This design was run with a modified .lib file in place of the original IHP SG13G2 PDK's. Gate delays, capacitances and power were changed (see the excerpt below), so these are not the results of the original IHP SG13G2. The PDK's .lef, .gds and wire RC files are unchanged.

==> src/rtl/pipeline_hazard_ctrl.sv <==
// pipeline_hazard_ctrl: load-use and mul/div interlock with branch-flush priority.
// Rev 1.0 -- initial release.
`ifndef ILW
`define ILW 6'h23
`endif
`ifndef ISW
`define ISW 6'h2b
`endif
`ifndef RNONE
`define RNONE 5'd0
`endif

`default_nettype none

module pipeline_hazard_ctrl #(
  parameter int OP_W     = 6,
  parameter int REG_W    = 5,
  parameter int LOAD_LAT = 1,
  parameter int MD_LAT   = 4
) (
  input  logic             clk,
  input  logic             rst_n,
  input  logic [OP_W-1:0]  E_op,
  input  logic [REG_W-1:0] E_dstM,
  input  logic [REG_W-1:0] D_srcA,
  input  logic [REG_W-1:0] D_srcB,
  input  logic             E_md_start,
  input  logic             D_uses_md,
  input  logic             E_br_taken,
  output logic             F_stall,
  output logic             D_stall,
  output logic             D_bubble,
  output logic             E_bubble,
  output logic             md_busy
);

  localparam logic [0:0]       IDLE      = 1'b0;
  localparam logic [0:0]       LOAD_WAIT = 1'b1;
  localparam logic [3:0]       LD_INIT   = 4'(LOAD_LAT - 1);
  localparam logic [4:0]       MD_INIT   = 5'(MD_LAT);
  localparam bit               LD_MULTI  = (LOAD_LAT > 1);
  localparam logic [OP_W-1:0]  OP_LW     = OP_W'(`ILW);
  localparam logic [REG_W-1:0] REG_NONE  = REG_W'(`RNONE);

  logic [0:0] state;
  logic [0:0] state_nx;
  logic [3:0] ld_cnt;
  logic [3:0] ld_cnt_nx;
  logic [4:0] md_cnt;
  logic       load_hit;
  logic       load_stall;
  logic       md_hit;

  assign load_hit = (E_op == OP_LW) && (E_dstM != REG_NONE) &&
                    ((E_dstM == D_srcA) || (E_dstM == D_srcB));

  always_ff @(posedge clk) begin
    if (!rst_n) begin
      state  <= IDLE;
      ld_cnt <= 4'd0;
    end else begin
      state  <= state_nx;
      ld_cnt <= ld_cnt_nx;
    end
  end

  // A redirect squashes the stalled instruction, so the load wait is abandoned.
  always_comb begin
    state_nx  = state;
    ld_cnt_nx = ld_cnt;
    if (E_br_taken) begin
      state_nx  = IDLE;
      ld_cnt_nx = 4'd0;
    end else begin
      case (state)
        IDLE: begin
          if (load_hit && LD_MULTI) begin
            state_nx  = LOAD_WAIT;
            ld_cnt_nx = LD_INIT;
          end
        end
        LOAD_WAIT: begin
          if (ld_cnt <= 4'd1) begin
            state_nx  = IDLE;
            ld_cnt_nx = 4'd0;
          end else begin
            ld_cnt_nx = ld_cnt - 4'd1;
          end
        end
        default: begin
          state_nx  = IDLE;
          ld_cnt_nx = 4'd0;
        end
      endcase
    end
  end

  always_ff @(posedge clk) begin
    if (!rst_n) begin
      md_cnt <= 5'd0;
    end else if (E_md_start) begin
      md_cnt <= MD_INIT;
    end else if (md_cnt != 5'd0) begin
      md_cnt <= md_cnt - 5'd1;
    end
  end

  assign md_busy    = rst_n && (md_cnt != 5'd0);
  assign md_hit     = D_uses_md && ((md_cnt != 5'd0) || E_md_start);
  assign load_stall = (state == LOAD_WAIT) || ((state == IDLE) && load_hit);

  always_comb begin
    F_stall  = 1'b0;
    D_stall  = 1'b0;
    D_bubble = 1'b0;
    E_bubble = 1'b0;
    if (!rst_n) begin
      F_stall = 1'b0;
    end else if (E_br_taken) begin
      D_bubble = 1'b1;
      E_bubble = 1'b1;
    end else if (load_stall || md_hit) begin
      F_stall  = 1'b1;
      D_stall  = 1'b1;
      E_bubble = 1'b1;
    end
  end

endmodule

`default_nettype wire

==> config.mk <==
export PLATFORM = ihp-sg13g2
export DESIGN_NAME = pipeline_hazard_ctrl
export DESIGN_NICKNAME = d
export VERILOG_FILES = /design/src/rtl/pipeline_hazard_ctrl.sv
export SDC_FILE = /design/constraint.sdc
export NUM_CORES = 1
export LEC_CHECK = 0
export BUFFER_PORTS_ARGS = -buffer_cell sg13g2_buf_2
export CORE_AREA = 18 18 81 84
export DETAILED_ROUTE_END_ITERATION = 7
export DIE_AREA = 0 0 99 102
export LIB_FILES = /design/modified/sg13g2_stdcell_typ_1p20V_25C.lib
export PLACE_DENSITY = 0.65
export SLEW_MARGIN = 20
export SYNTH_ARGS = -nofsm -noshare
export SYNTH_HDL_FRONTEND = slang
export SYNTH_SLANG_ARGS = --single-unit
==> constraint.sdc <==
create_clock -name clk -period 2.05 [get_ports clk]
set_clock_uncertainty 0.15 [all_clocks]
set_input_delay 0 -clock clk [delete_from_list [all_inputs] [get_ports clk]]
set_output_delay 0 -clock clk [all_outputs]
set_load 0.01 [all_outputs]
==> ihp-sg13g2_excerpts/config.mk <==
# Some lines of ihp-sg13g2/config.mk
# A value set with ?= is a default, which the design's own settings replace.
export DONT_USE_CELLS += \
sg13g2_lgcp_1 \
sg13g2_sighold \
sg13g2_slgcp_1 \
sg13g2_dfrbp_2
export CORE_MARGIN ?= 17.5
export PLACE_DENSITY ?= 0.65
export MIN_ROUTING_LAYER    ?= Metal2
export MAX_ROUTING_LAYER    ?= Metal5
==> ihp-sg13g2_excerpts/tech.lef <==
# Some lines of ihp-sg13g2/lef/sg13g2_tech.lef
LAYER Metal1
  TYPE ROUTING ;
  DIRECTION HORIZONTAL ;
  PITCH 0.42 ;
  WIDTH 0.16 ;
END Metal1
LAYER Metal2
  TYPE ROUTING ;
  DIRECTION VERTICAL ;
  PITCH 0.48 ;
  WIDTH 0.20 ;
END Metal2
LAYER Metal3
  TYPE ROUTING ;
  DIRECTION HORIZONTAL ;
  PITCH 0.42 ;
  WIDTH 0.20 ;
END Metal3
LAYER Metal4
  TYPE ROUTING ;
  DIRECTION VERTICAL ;
  PITCH 0.48 ;
  WIDTH 0.20 ;
END Metal4
LAYER Metal5
  TYPE ROUTING ;
  DIRECTION HORIZONTAL ;
  PITCH 0.42 ;
  WIDTH 0.20 ;
END Metal5
# Some lines of ihp-sg13g2/lef/sg13g2_stdcell.lef
SITE CoreSite
  CLASS CORE ;
  SIZE 0.48 BY 3.78 ;
END CoreSite
==> ihp-sg13g2_excerpts/setRC.tcl <==
# Some lines of ihp-sg13g2/setRC.tcl
# Resistance in kohm and capacitance in pF, per um of wire. Final timing uses extracted values instead.
set_layer_rc -layer Metal2 -resistance 2.53519E-03 -capacitance 1.69121E-04
set_layer_rc -layer Metal3 -resistance 1.54329E-03 -capacitance 1.82832E-04
set_layer_rc -layer Metal4 -resistance 6.31424E-04 -capacitance 1.66454E-04
set_layer_rc -layer Metal5 -resistance 6.84051E-04 -capacitance 8.57431E-05
set_wire_rc -signal -resistance 2.07259E-03 -capacitance 1.73072E-04
set_wire_rc -clock -resistance 2.48603E-03 -capacitance 1.44812E-04
==> ihp-sg13g2_excerpts/modified/cells.lib <==
/* modified .lib (not the original values) */
/* An excerpt, not the whole library; the values are the modified ones that the flow read. Cells:
   for some kinds of gate, the type with the most instances after synthesis of the first run. Some
   cells of the worst setup path after layout of the first run are included. Some of that path's
   arcs have their delay table, with only the index points near the path's slews and loads. Where
   several tables fit an arc's edges, the slowest sets its delay; tables that set no delay on this
   path are left out. The other tables are samples, cut to their first index points. Other cells,
   attributes and tables are omitted. */
/* /design/modified/sg13g2_stdcell_typ_1p20V_25C.lib (modified) */
library (sg13g2_stdcell_typ_1p20V_25C) {
  delay_model : table_lookup;
  capacitive_load_unit (1,pf);
  leakage_power_unit : "1pW";
  time_unit : "1ns";
  voltage_unit : "1V";
  nom_voltage : 1.2;
  power_lut_template (POWER_7x7ds1) {
    variable_1 : input_transition_time;
    variable_2 : total_output_net_capacitance;
  }
  lu_table_template (TIMING_DELAY_7x7ds1) {
    variable_1 : input_net_transition;
    variable_2 : total_output_net_capacitance;
  }
  power_lut_template (passive_POWER_7x1ds1) {
    variable_1 : input_transition_time;
  }
  cell (sg13g2_a21oi_1) {
    area : 9.072;
    cell_leakage_power : 60.6728;
    pin (Y) {
      direction : "output";
      function : "!((A1*A2)+B1)";
    }
    pin (A1) {
      direction : "input";
      capacitance : 0.00352629;
    }
    pin (A2) {
      direction : "input";
      capacitance : 0.0035679;
    }
    pin (B1) {
      direction : "input";
      capacitance : 0.0033676;
    }
  }
  cell (sg13g2_a21oi_2) {
    area : 14.5152;
    pin (Y) {
      direction : "output";
      function : "!((A1*A2)+B1)";
      timing () {
        related_pin : "A1";
        timing_sense : negative_unate;
        timing_type : combinational;
        cell_rise (TIMING_DELAY_7x7ds1) {
          index_1 ("0.0186, 0.0966");
          index_2 ("0.001, 0.0468");
          values ( \
            "0.06318, 0.26421", \
            "0.0996009, 0.312122" \
          );
        }
      }
    }
    pin (A1) {
      direction : "input";
      capacitance : 0.00680126;
    }
    pin (A2) {
      direction : "input";
      capacitance : 0.00711393;
    }
    pin (B1) {
      direction : "input";
      capacitance : 0.00659893;
    }
  }
  cell (sg13g2_and2_1) {
    area : 9.072;
    cell_leakage_power : 70.1811;
    pin (X) {
      direction : "output";
      function : "(A*B)";
      timing () {
        related_pin : "A";
        timing_sense : positive_unate;
        timing_type : combinational;
        cell_fall (TIMING_DELAY_7x7ds1) {
          index_1 ("0.0966, 0.174");
          index_2 ("0.001, 0.0234, 0.039");
          values ( \
            "0.178076, 0.291553, 0.360982", \
            "0.219489, 0.336139, 0.405977" \
          );
        }
      }
    }
    pin (A) {
      direction : "input";
      capacitance : 0.00300022;
    }
    pin (B) {
      direction : "input";
      capacitance : 0.00299262;
    }
  }
  cell (sg13g2_buf_1) {
    area : 7.2576;
    cell_leakage_power : 87.1504;
    pin (X) {
      direction : "output";
      function : "A";
    }
    pin (A) {
      direction : "input";
      capacitance : 0.00255763;
    }
  }
  cell (sg13g2_buf_2) {
    area : 9.072;
    pin (X) {
      direction : "output";
      function : "A";
      timing () {
        related_pin : "A";
        timing_sense : positive_unate;
        timing_type : combinational;
        cell_fall (TIMING_DELAY_7x7ds1) {
          index_1 ("0.0186, 0.0966");
          index_2 ("0.001, 0.0468, 0.078");
          values ( \
            "0.104392, 0.209591, 0.269677", \
            "0.166432, 0.273855, 0.334086" \
          );
        }
      }
    }
    pin (A) {
      direction : "input";
      capacitance : 0.00295976;
    }
  }
  cell (sg13g2_dfrbpq_1) {
    area : 48.9888;
    cell_leakage_power : 260.363;
    pin (Q) {
      direction : "output";
      function : "IQ";
    }
    pin (CLK) {
      direction : "input";
      capacitance : 0.00324053;
      internal_power () {
        rise_power (passive_POWER_7x1ds1) {
          index_1 ("0.0186, 0.0966");
          values ( \
            "0.0131457, 0.012686" \
          );
        }
      }
    }
    pin (D) {
      direction : "input";
      capacitance : 0.00166096;
    }
    pin (RESET_B) {
      direction : "input";
      capacitance : 0.00595139;
    }
    ff (IQ,IQN) {
      clear : "RESET_B'";
      clocked_on : "CLK";
      next_state : "D";
    }
  }
  cell (sg13g2_dfrbpq_2) {
    area : 50.8032;
    pin (Q) {
      direction : "output";
      function : "IQ";
      timing () {
        related_pin : "CLK";
        timing_sense : non_unate;
        timing_type : rising_edge;
        cell_fall (TIMING_DELAY_7x7ds1) {
          index_1 ("0.0966, 0.174");
          index_2 ("0.001, 0.0468");
          values ( \
            "0.386265, 0.504014", \
            "0.43411, 0.55185" \
          );
        }
      }
    }
    pin (CLK) {
      direction : "input";
      capacitance : 0.0032515;
    }
    pin (D) {
      direction : "input";
      capacitance : 0.00166524;
    }
    pin (RESET_B) {
      direction : "input";
      capacitance : 0.00600294;
    }
    ff (IQ,IQN) {
      clear : "RESET_B'";
      clocked_on : "CLK";
      next_state : "D";
    }
  }
  cell (sg13g2_inv_1) {
    area : 5.4432;
    cell_leakage_power : 54.8128;
    pin (Y) {
      direction : "output";
      function : "!(A)";
      timing () {
        related_pin : "A";
        timing_sense : negative_unate;
        timing_type : combinational;
        cell_rise (TIMING_DELAY_7x7ds1) {
          index_1 ("0.0186, 0.0966");
          index_2 ("0.001, 0.0234, 0.039");
          values ( \
            "0.041952, 0.17319, 0.261399", \
            "0.0812601, 0.259853, 0.351578" \
          );
        }
      }
    }
    pin (A) {
      direction : "input";
      capacitance : 0.00324022;
    }
  }
  cell (sg13g2_nand2b_1) {
    area : 9.072;
    cell_leakage_power : 61.7366;
    pin (Y) {
      direction : "output";
      function : "!(!A_N*B)";
      timing () {
        related_pin : "A_N";
        timing_sense : positive_unate;
        timing_type : combinational;
        cell_rise (TIMING_DELAY_7x7ds1) {
          index_1 ("0.0186, 0.0966");
          index_2 ("0.001, 0.0234, 0.039");
          values ( \
            "0.101054, 0.228072, 0.312503", \
            "0.165756, 0.293881, 0.378674" \
          );
        }
      }
    }
    pin (A_N) {
      direction : "input";
      capacitance : 0.00233187;
    }
    pin (B) {
      direction : "input";
      capacitance : 0.00314638;
    }
  }
  cell (sg13g2_nor2_1) {
    area : 7.2576;
    cell_leakage_power : 65.5096;
    pin (Y) {
      direction : "output";
      function : "!(A+B)";
      timing () {
        related_pin : "A";
        timing_sense : negative_unate;
        timing_type : combinational;
        cell_rise (TIMING_DELAY_7x7ds1) {
          index_1 ("0.0186, 0.0966");
          index_2 ("0.001, 0.0234");
          values ( \
            "0.0520154, 0.214417", \
            "0.0813571, 0.25301" \
          );
        }
      }
      internal_power () {
        related_pin : "B";
        rise_power (POWER_7x7ds1) {
          index_1 ("0.0186, 0.0966");
          index_2 ("0.001, 0.0234, 0.039");
          values ( \
            "0.0019538, 0.00231924, 0.00232143", \
            "0.00188083, 0.00209769, 0.00212875" \
          );
        }
      }
    }
    pin (A) {
      direction : "input";
      capacitance : 0.00328393;
    }
    pin (B) {
      direction : "input";
      capacitance : 0.00315258;
    }
  }
  cell (sg13g2_o21ai_1) {
    area : 9.072;
    cell_leakage_power : 101.312;
    pin (Y) {
      direction : "output";
      function : "!((A1+A2)*B1)";
      timing () {
        related_pin : "B1";
        timing_sense : negative_unate;
        timing_type : combinational;
        when : "(!A1 * A2)";
        cell_fall (TIMING_DELAY_7x7ds1) {
          index_1 ("0.0966, 0.174, 0.3294");
          index_2 ("0.001, 0.0234");
          values ( \
            "0.0872418, 0.280338", \
            "0.106006, 0.337719", \
            "0.130013, 0.4262" \
          );
        }
      }
    }
    pin (A1) {
      direction : "input";
      capacitance : 0.0028321;
    }
    pin (A2) {
      direction : "input";
      capacitance : 0.0028061;
    }
    pin (B1) {
      direction : "input";
      capacitance : 0.00269609;
    }
  }
  cell (sg13g2_or3_2) {
    area : 14.5152;
    cell_leakage_power : 88.6002;
    pin (X) {
      direction : "output";
      function : "(A+B+C)";
      timing () {
        related_pin : "A";
        timing_sense : positive_unate;
        timing_type : combinational;
        cell_fall (TIMING_DELAY_7x7ds1) {
          index_1 ("0.0186, 0.0966, 0.174");
          index_2 ("0.001, 0.0468");
          values ( \
            "0.227267, 0.350642", \
            "0.264361, 0.38854", \
            "0.292003, 0.416636" \
          );
        }
      }
    }
    pin (A) {
      direction : "input";
      capacitance : 0.00305111;
    }
    pin (B) {
      direction : "input";
      capacitance : 0.00297542;
    }
    pin (C) {
      direction : "input";
      capacitance : 0.00282812;
    }
  }
  cell (sg13g2_or4_1) {
    area : 14.5152;
    pin (X) {
      direction : "output";
      function : "(A+B+C+D)";
      timing () {
        related_pin : "C";
        timing_sense : positive_unate;
        timing_type : combinational;
        cell_fall (TIMING_DELAY_7x7ds1) {
          index_1 ("0.0186, 0.0966");
          index_2 ("0.001, 0.0234, 0.039");
          values ( \
            "0.226084, 0.343913, 0.400754", \
            "0.260936, 0.379634, 0.436244" \
          );
        }
      }
    }
    pin (A) {
      direction : "input";
      capacitance : 0.00305366;
    }
    pin (B) {
      direction : "input";
      capacitance : 0.00294664;
    }
    pin (C) {
      direction : "input";
      capacitance : 0.00290798;
    }
    pin (D) {
      direction : "input";
      capacitance : 0.0028111;
    }
  }
  cell (sg13g2_tiehi) {
    area : 7.2576;
    cell_leakage_power : 49.9368;
    pin (L_HI) {
      direction : "output";
      function : "1";
    }
  }
  cell (sg13g2_xor2_1) {
    area : 14.5152;
    cell_leakage_power : 177.424;
    pin (X) {
      direction : "output";
      function : "(A^B)";
      timing () {
        related_pin : "A";
        timing_sense : non_unate;
        timing_type : combinational;
        cell_rise (TIMING_DELAY_7x7ds1) {
          index_1 ("0.0186, 0.0966");
          index_2 ("0.001, 0.0234, 0.039");
          values ( \
            "0.0998345, 0.324134, 0.477756", \
            "0.148477, 0.380404, 0.534526" \
          );
        }
      }
      internal_power () {
        related_pin : "B";
        rise_power (POWER_7x7ds1) {
          index_1 ("0.0186, 0.0966");
          index_2 ("0.001, 0.0234, 0.039");
          values ( \
            "0.00771841, 0.00726362, 0.0070285", \
            "0.00696148, 0.00690118, 0.00674927" \
          );
        }
      }
    }
    pin (A) {
      direction : "input";
      capacitance : 0.00649216;
    }
    pin (B) {
      direction : "input";
      capacitance : 0.00580324;
    }
  }
}
(results with the modified .lib)
* Cells and area after synthesis of the first run, for the excerpt's cell types
** Instances and area
- nor2_1 :: number 12, area 87.1 µm²
- dfrbpq_1 :: number 10, area 489.9 µm²
- xor2_1 :: number 10, area 145.2 µm²
- a21oi_1 :: number 6, area 54.4 µm²
- o21ai_1 :: number 5, area 45.4 µm²
- nand2b_1 :: number 4, area 36.3 µm²
- inv_1 :: number 4, area 21.8 µm²
- and2_1 :: number 3, area 27.2 µm²
- a21oi_2 :: number 1, area 14.5 µm²
- or3_2 :: number 1, area 14.5 µm²
- or4_1 :: number 1, area 14.5 µm²
- buf_1 :: number 1, area 7.3 µm²
- tiehi :: number 1, area 7.3 µm²
- other types (10) :: number 20, area 205.0 µm²
- all cells :: number 79, area 1170.3 µm²

* Worst setup path after layout of the first run, arc by arc
Extracted parasitics: loads include the wires, and delays are computed at the effective capacitance, not at the whole load.
** Start of the path
- Kind :: reg-to-output
- Launch clock arrival :: 0.2910 ns
** Arc by arc
- dfrbpq_2 :: pins CLK->Q, edge in and out rise->fall, input wire delay 0.0000 ns, input transition 0.1016 ns, fanout 2, load 0.0086 pF, arc delay 0.4088 ns, output arrival 0.6998 ns
- or3_2 :: pins A->X, edge in and out fall->fall, input wire delay 0.0001 ns, input transition 0.0516 ns, fanout 2, load 0.0087 pF, arc delay 0.2637 ns, output arrival 0.9636 ns
- or4_1 :: pins C->X, edge in and out fall->fall, input wire delay 0.0000 ns, input transition 0.0665 ns, fanout 1, load 0.0078 pF, arc delay 0.2834 ns, output arrival 1.2470 ns
- a21oi_2 :: pins A1->Y, edge in and out fall->rise, input wire delay 0.0000 ns, input transition 0.0758 ns, fanout 2, load 0.0080 pF, arc delay 0.1218 ns, output arrival 1.3689 ns
- o21ai_1 :: pins B1->Y, edge in and out rise->fall, input wire delay 0.0001 ns, input transition 0.1071 ns, fanout 1, load 0.0041 pF, arc delay 0.1172 ns, output arrival 1.4862 ns
- and2_1 :: pins A->X, edge in and out fall->fall, input wire delay 0.0000 ns, input transition 0.1014 ns, fanout 2, load 0.0084 pF, arc delay 0.2182 ns, output arrival 1.7044 ns
- buf_2 :: pins A->X, edge in and out fall->fall, input wire delay 0.0001 ns, input transition 0.0736 ns, fanout 1, load 0.0142 pF, arc delay 0.1789 ns, output arrival 1.8834 ns
** At the end point
- Arrival time :: 1.8836 ns
- Required time :: 1.9000 ns
- Setup slack :: 0.0164 ns

(results with the modified .lib)
==> results_dict.tcl, run 1 <==
set metrics [dict create \
    cts_num_sinks 10 \
    detail-route-antenna-nets 0 \
    gp_congestion 0.564 \
    synth.distinct_cells 23 \
    grt_pass1_wl_um 3880 \
    setup_slack_ns 0.0164 \
    crit_path_end_kind "output port" \
    tritoncts "done" \
    crit_path_cell_trace "or3_2, or4_1, a21oi_2, o21ai_1, and2_1, buf_2" \
    power_density_mw_per_mm2 300 \
    yosysWarnings 1 \
    syn_inst 79 \
    syn_to_final_growth_pct 35.5 \
    fmax_mhz 492 \
    hold_viol 0 \
    grt_max_degree 7 \
    slew_violations 0 \
    die_w_um 99 \
    antenna_found_initial 0 \
    tap_cells 0 \
    dpl.hpwl_um 2120 \
    path_clk_slew_ns 0.10 \
    layout-drive-gt1-share_pct 31.2 \
    syn_area_per_cell_um2 14.8 \
    cp.arrival_ns 1.88 \
    dpl_worst_slack_ns 0.275 \
    status "finished clean" \
    stdcell_count 125 \
    path_class "reg -> out" \
    nNetsFinal 153 \
    vias 627 \
    slowest_delay_ns 0.41 \
    initial_core_util_pct 29.2 \
    core_area_mm2 0.00401 \
    critPathMaxFanout 2 \
    wl_um 2470 \
    drt_iter0_drc 24 \
    cp_slowest_cell "dfrbpq_2" \
    ir_worst_vdd_mv 0.873 \
    diodes 0 \
    grt_pass1_vias 669 \
    p_leak_nw 132 \
    final_cell_mix "buf_2 (33), nor2_1 (12), nor3_1 (10), xor2_1 (10), tiehi (10)" \
    tightest_slew_ns 0.257 \
    cap_violations 0 \
    cts_buffers 3 \
    rsz0062_at_grt "true" \
    place_area_mm2 0.00150 \
    final_area_mm2 0.00159 \
    routed_via_density 5.02 \
    crit_required_ns 1.90 \
    finalSetupViolations 0 \
    clockBufferDepth 2 \
    period_needed_ns 2.03 \
    min_path_type "in -> reg" \
    insertion_delay_ns 0.30 \
    ys_seq_area_share_pct 41.9 \
    final.setup.tns_ns 0 \
    drtPass1Iterations 4 \
    min_period_over_period_pct 99.2 \
    netlist_area_mm2 0.00117 \
    die_h_um 102 \
    pin_count 31 \
    track_usage_pct 3.65 \
    final_common_cell "buf_2" \
    placed_cells 117 \
    grt-ovfl-total 0 \
    slew_headroom_pct 89.8 \
    critPathTopFamily "simple AND/OR/NAND/NOR gates" \
    wl_per_cell_um 19.7 \
    ys_ff_latch 10 \
    floorplan.rows 17 \
    die-area_mm2 0.0101 \
    htreeDepth 1 \
    clock-root-buffer "buf_2" \
    cp-start-kind "register" \
    io_buffers 30 \
    drc 0 \
    drv_fanout 0 \
    critPathBufInv 1 \
]
## final cells by class
type | instances | area [um2]
clock buffer | 3 | 27.2
fill | 267 | 2420
sequential | 10 | 494
multi-input combinational | 62 | 633
tie | 10 | 72.6
timing repair buffer | 35 | 327
inverter | 5 | 32.7
## Yosys cell counts
cell type  instances  area, um2
nand2_1            2       14.5
a21oi_2            1       14.5
inv_1              4       21.8
buf_1              1       7.26
and2_1             3       27.2
nand3b_1           1       12.7
or3_2              1       14.5
nor3_1            10       90.7
or3_1              1       12.7
inv_4              1       10.9
xor2_1            10        145
nor2_1            12       87.1
a22oi_1            1       10.8
or4_1              1       14.5
o21ai_1            5       45.4
a21oi_1            6       54.4
nor4_1             1       10.9
nor4_2             1       21.8
dfrbpq_1          10        490
nor2b_1            1       9.07
nand4_1            1       10.9
nand2b_1           4       36.3
tiehi              1       7.26
## sequential cells by signal, indices dropped and copies added (netlist names)
name and count:
md_cnt 5, state 1, ld_cnt 4
## layer usage
layer	vias to the layer above	track usage [%]	routed length [um]
Metal3	8	5.69	1130
Metal1	358	-	-
Metal4	0	0	27
Metal2	261	9.26	1310
Metal5	-	0	0
## per-stage QoR
step / total power, W / util (%) / hold WS (ns)
after floorplan: 0.000356 / - / 0.00499
after global placement: 0.000391 / 37.4 / 0.254
after detailed placement: 0.000393 / 37.4 / 0.259
after CTS: 0.000480 / 39.5 / 0.00881
after global routing: 0.000494 / 39.5 / 0.0416
final: 0.000476 / 39.5 / 0.0238
## path summary, 6_finish.rpt
check	from	to	slack [ns]	cells after the start
max	md_cnt[1]	D_stall	0.02	6
min	E_md_start	md_cnt[4]	0.02	3
max reg2reg	state	ld_cnt[2]	0.25	4
min reg2reg	ld_cnt[0]	ld_cnt[0]	0.46	2
## worst register-to-register path, delay by kind of cell, from the launching register on
family,cells,stage delay (ns)
AO/OA/AOI/OAI,1,0.14
flip-flops,1,0.47
AND/OR/NAND/NOR,3,0.79
## power by group
group | total (W) | switching (W) | internal (W)
Sequential | 0.000314 | 0.000000917 | 0.000313
Clock | 0.0000861 | 0.0000425 | 0.0000435
Combinational | 0.0000764 | 0.0000320 | 0.0000444
Total | 0.000476 | 0.0000754 | 0.000401
## cells by family after synthesis
group | Yosys count | share of synthesized area (%)
AO/OA/AOI/OAI | 13 | 10.7
XOR/XNOR | 10 | 12.4
buffers and inverters | 6 | 3.41
flip-flops | 10 | 41.9
other | 1 | 0.620
AND/OR/NAND/NOR | 39 | 31.0
## timing repair
action | CTS | global route
resized for setup | 2 | 0
hold buffers | 2 | 0
setup buffers | 3 | 0
pin swaps | 4 | 0
hold endpoints to repair | 3 | 0
endpoints found under the setup margin | 3 | 2
cloned | 0 | 0
Note: power is estimated with default switching activity, not from simulation.
==> run 2: changes to the inputs <==
--- a/config.mk
+++ b/config.mk
@@ -8,8 +8,10 @@
 export BUFFER_PORTS_ARGS = -buffer_cell sg13g2_buf_2
 export CORE_AREA = 18 18 81 84
+export CTS_CLUSTER_DIAMETER = 100
 export DETAILED_ROUTE_END_ITERATION = 7
 export DIE_AREA = 0 0 99 102
 export LIB_FILES = /design/modified/sg13g2_stdcell_typ_1p20V_25C.lib
 export PLACE_DENSITY = 0.65
+export SETUP_SLACK_MARGIN = 0.02
 export SLEW_MARGIN = 20
 export SYNTH_ARGS = -nofsm -noshare
==> constraint.sdc (replaced) <==
create_clock -name clk -period 2.05 [get_ports clk]
set_clock_uncertainty 0.15 [all_clocks]
set_input_delay 0.205 -clock clk [delete_from_list [all_inputs] [get_ports clk]]
set_output_delay 0.205 -clock clk [all_outputs]
set_load 0.01 [all_outputs]
(results with the modified .lib)
==> run 2 against run 1 <==
  * Critical endpoint is now F_stall
  * The run now ends with setup timing unresolved
  * Maximum frequency is 8.6% lower
  * Clock power rose by 4.1%
  * Worst setup slack got worse by 0.19 ns
  * Cell count shrank 0.80%
  * Critical path type unchanged
==> results_dict.tcl, run 2 (synthesis gave the netlist of run 1 again) <==
set metrics [dict create \
    min_period_over_period_pct 108 \
    drv_fanout 0 \
    ir_worst_vdd_mv 0.557 \
    largest-register "md_cnt" \
    diodes 0 \
    hold_viol 0 \
    fmax_mhz 450 \
    wl_um 2570 \
    cts_num_sinks 10 \
    track_usage_pct 3.74 \
    path_clk_slew_ns 0.11 \
    cts_buffers 3 \
    syn_to_final_growth_pct 33.3 \
    floorplan.rows 17 \
    initial_core_util_pct 29.2 \
    path_class "reg -> out" \
    place_area_mm2 0.00152 \
    power_density_mw_per_mm2 306 \
    die_h_um 102 \
    critPathTopFamily "simple AND/OR/NAND/NOR gates" \
    detail-route-antenna-nets 0 \
    grt_pass1_wl_um 3970 \
    metal3WireLength_um 1150 \
    cp-start-kind "register" \
    insertion_delay_ns 0.30 \
    slew_violations 0 \
    die_w_um 99 \
    period_needed_ns 2.22 \
    wl_per_cell_um 20.7 \
    grt-ovfl-total 0 \
    clockBufferDepth 2 \
    grt_max_degree 7 \
    min_path_type "in -> reg" \
    multiInputGateArea_um2 633 \
    status "complete, but fails checks" \
    dpl_worst_slack_ns 0.0692 \
    io_buffers 30 \
    drtPass1Iterations 4 \
    clock-root-buffer "buf_2" \
    finalSetupViolations 4 \
    final_area_mm2 0.00156 \
    drc 0 \
    crit_path_end_kind "output port" \
    final_cell_mix "buf_2 (33), nor2_1 (12), nor3_1 (10), xor2_1 (10), tiehi (10)" \
    tap_cells 0 \
    cap_violations 0 \
    largest_reg_flops 5 \
    pin_count 31 \
    cp_slowest_cell "dfrbpq_2" \
    tritoncts "done" \
    core_area_mm2 0.00401 \
    violations "setup timing" \
    cts_hold_buf 0 \
    die-area_mm2 0.0101 \
    dpl.hpwl_um 2160 \
    setup_slack_ns -0.174 \
    rsz0062_at_grt "true" \
    grt_pass1_vias 636 \
    crit_path_cell_trace "or3_2, or4_1, a21oi_2, o21ai_1, and2_1, buf_2" \
    final_common_cell "buf_2" \
    reg_top3 "md_cnt (5), ld_cnt (4), state (1)" \
    slew_headroom_pct 90.1 \
    critPathBufInv 1 \
    p_leak_nw 131 \
    antenna_found_initial 0 \
    drt_iter0_drc 18 \
    vias 639 \
    critPathMaxFanout 2 \
    crit_required_ns 1.69 \
    htreeDepth 1 \
    placed_cells 119 \
    wl_metal2_um 1390 \
    routed_via_density 5.15 \
    fillers 273 \
    power_w 0.000478 \
    cp.arrival_ns 1.87 \
    seq_area_um2 494 \
    tightest_slew_ns 0.249 \
    wl_metal4_um 36 \
    layout-drive-gt1-share_pct 31.5 \
    nNetsFinal 152 \
    final_util_pct 38.9 \
    gp_congestion 0.562 \
    stdcell_count 124 \
    slowest_delay_ns 0.42 \
]
## run 2: repair_timing
| action | CTS | global route |
|---|---|---|
| pin swaps | 2 | 0 |
| setup endpoints to repair | 4 | 4 |
| setup buffers | 1 | 1 |
| gates resized for setup | 1 | 1 |
## run 2: worst min-delay path, delay by kind of cell
kind | cells | cell delay [ns]
AOI/OAI and AO/OA | 1 | 0.06
buffers and inverters | 1 | 0.11
and+or+nand+nor | 2 | 0.14
## run 2: power breakdown
part | total (W) | internal, W | switching [W]
Sequential | 0.000314 | 0.000313 | 0.00000113
Combinational | 0.0000742 | 0.0000423 | 0.0000318
Clock | 0.0000896 | 0.0000436 | 0.0000459
## run 2: path summary, 6_finish.rpt
kind / from / end / slack [ns] / depth (start not counted)
max reg2reg: md_cnt[0] / md_cnt[1] / 0.16 / 7
max: md_cnt[0] / F_stall / -0.17 / 6
min reg2reg: ld_cnt[0] / ld_cnt[0] / 0.47 / 2
min: E_br_taken / ld_cnt[3] / 0.11 / 4
## run 2: per-stage QoR
step	hold slack [ns]	setup TNS [ns]
floorplan	0.234	0
global placement	0.407	0
detailed placement	0.432	0
CTS	0.104	-0.576
global route	0.0869	-1.16
finish	0.106	-0.581
## run 2: area by class of cell
class                      count  share of cell area [%]
multi-input combinational     62                    40.6
inverter                       5                    2.09
sequential                    10                    31.6
clock buffer                   3                    1.74
tie                           10                    4.65
timing repair buffer          34                    19.3
## run 2: metal layers
metal	global-route usage, %	share of wire, %
Metal5	0	0
Metal4	0	1.4
Metal2	9.59	54
Metal3	5.76	45
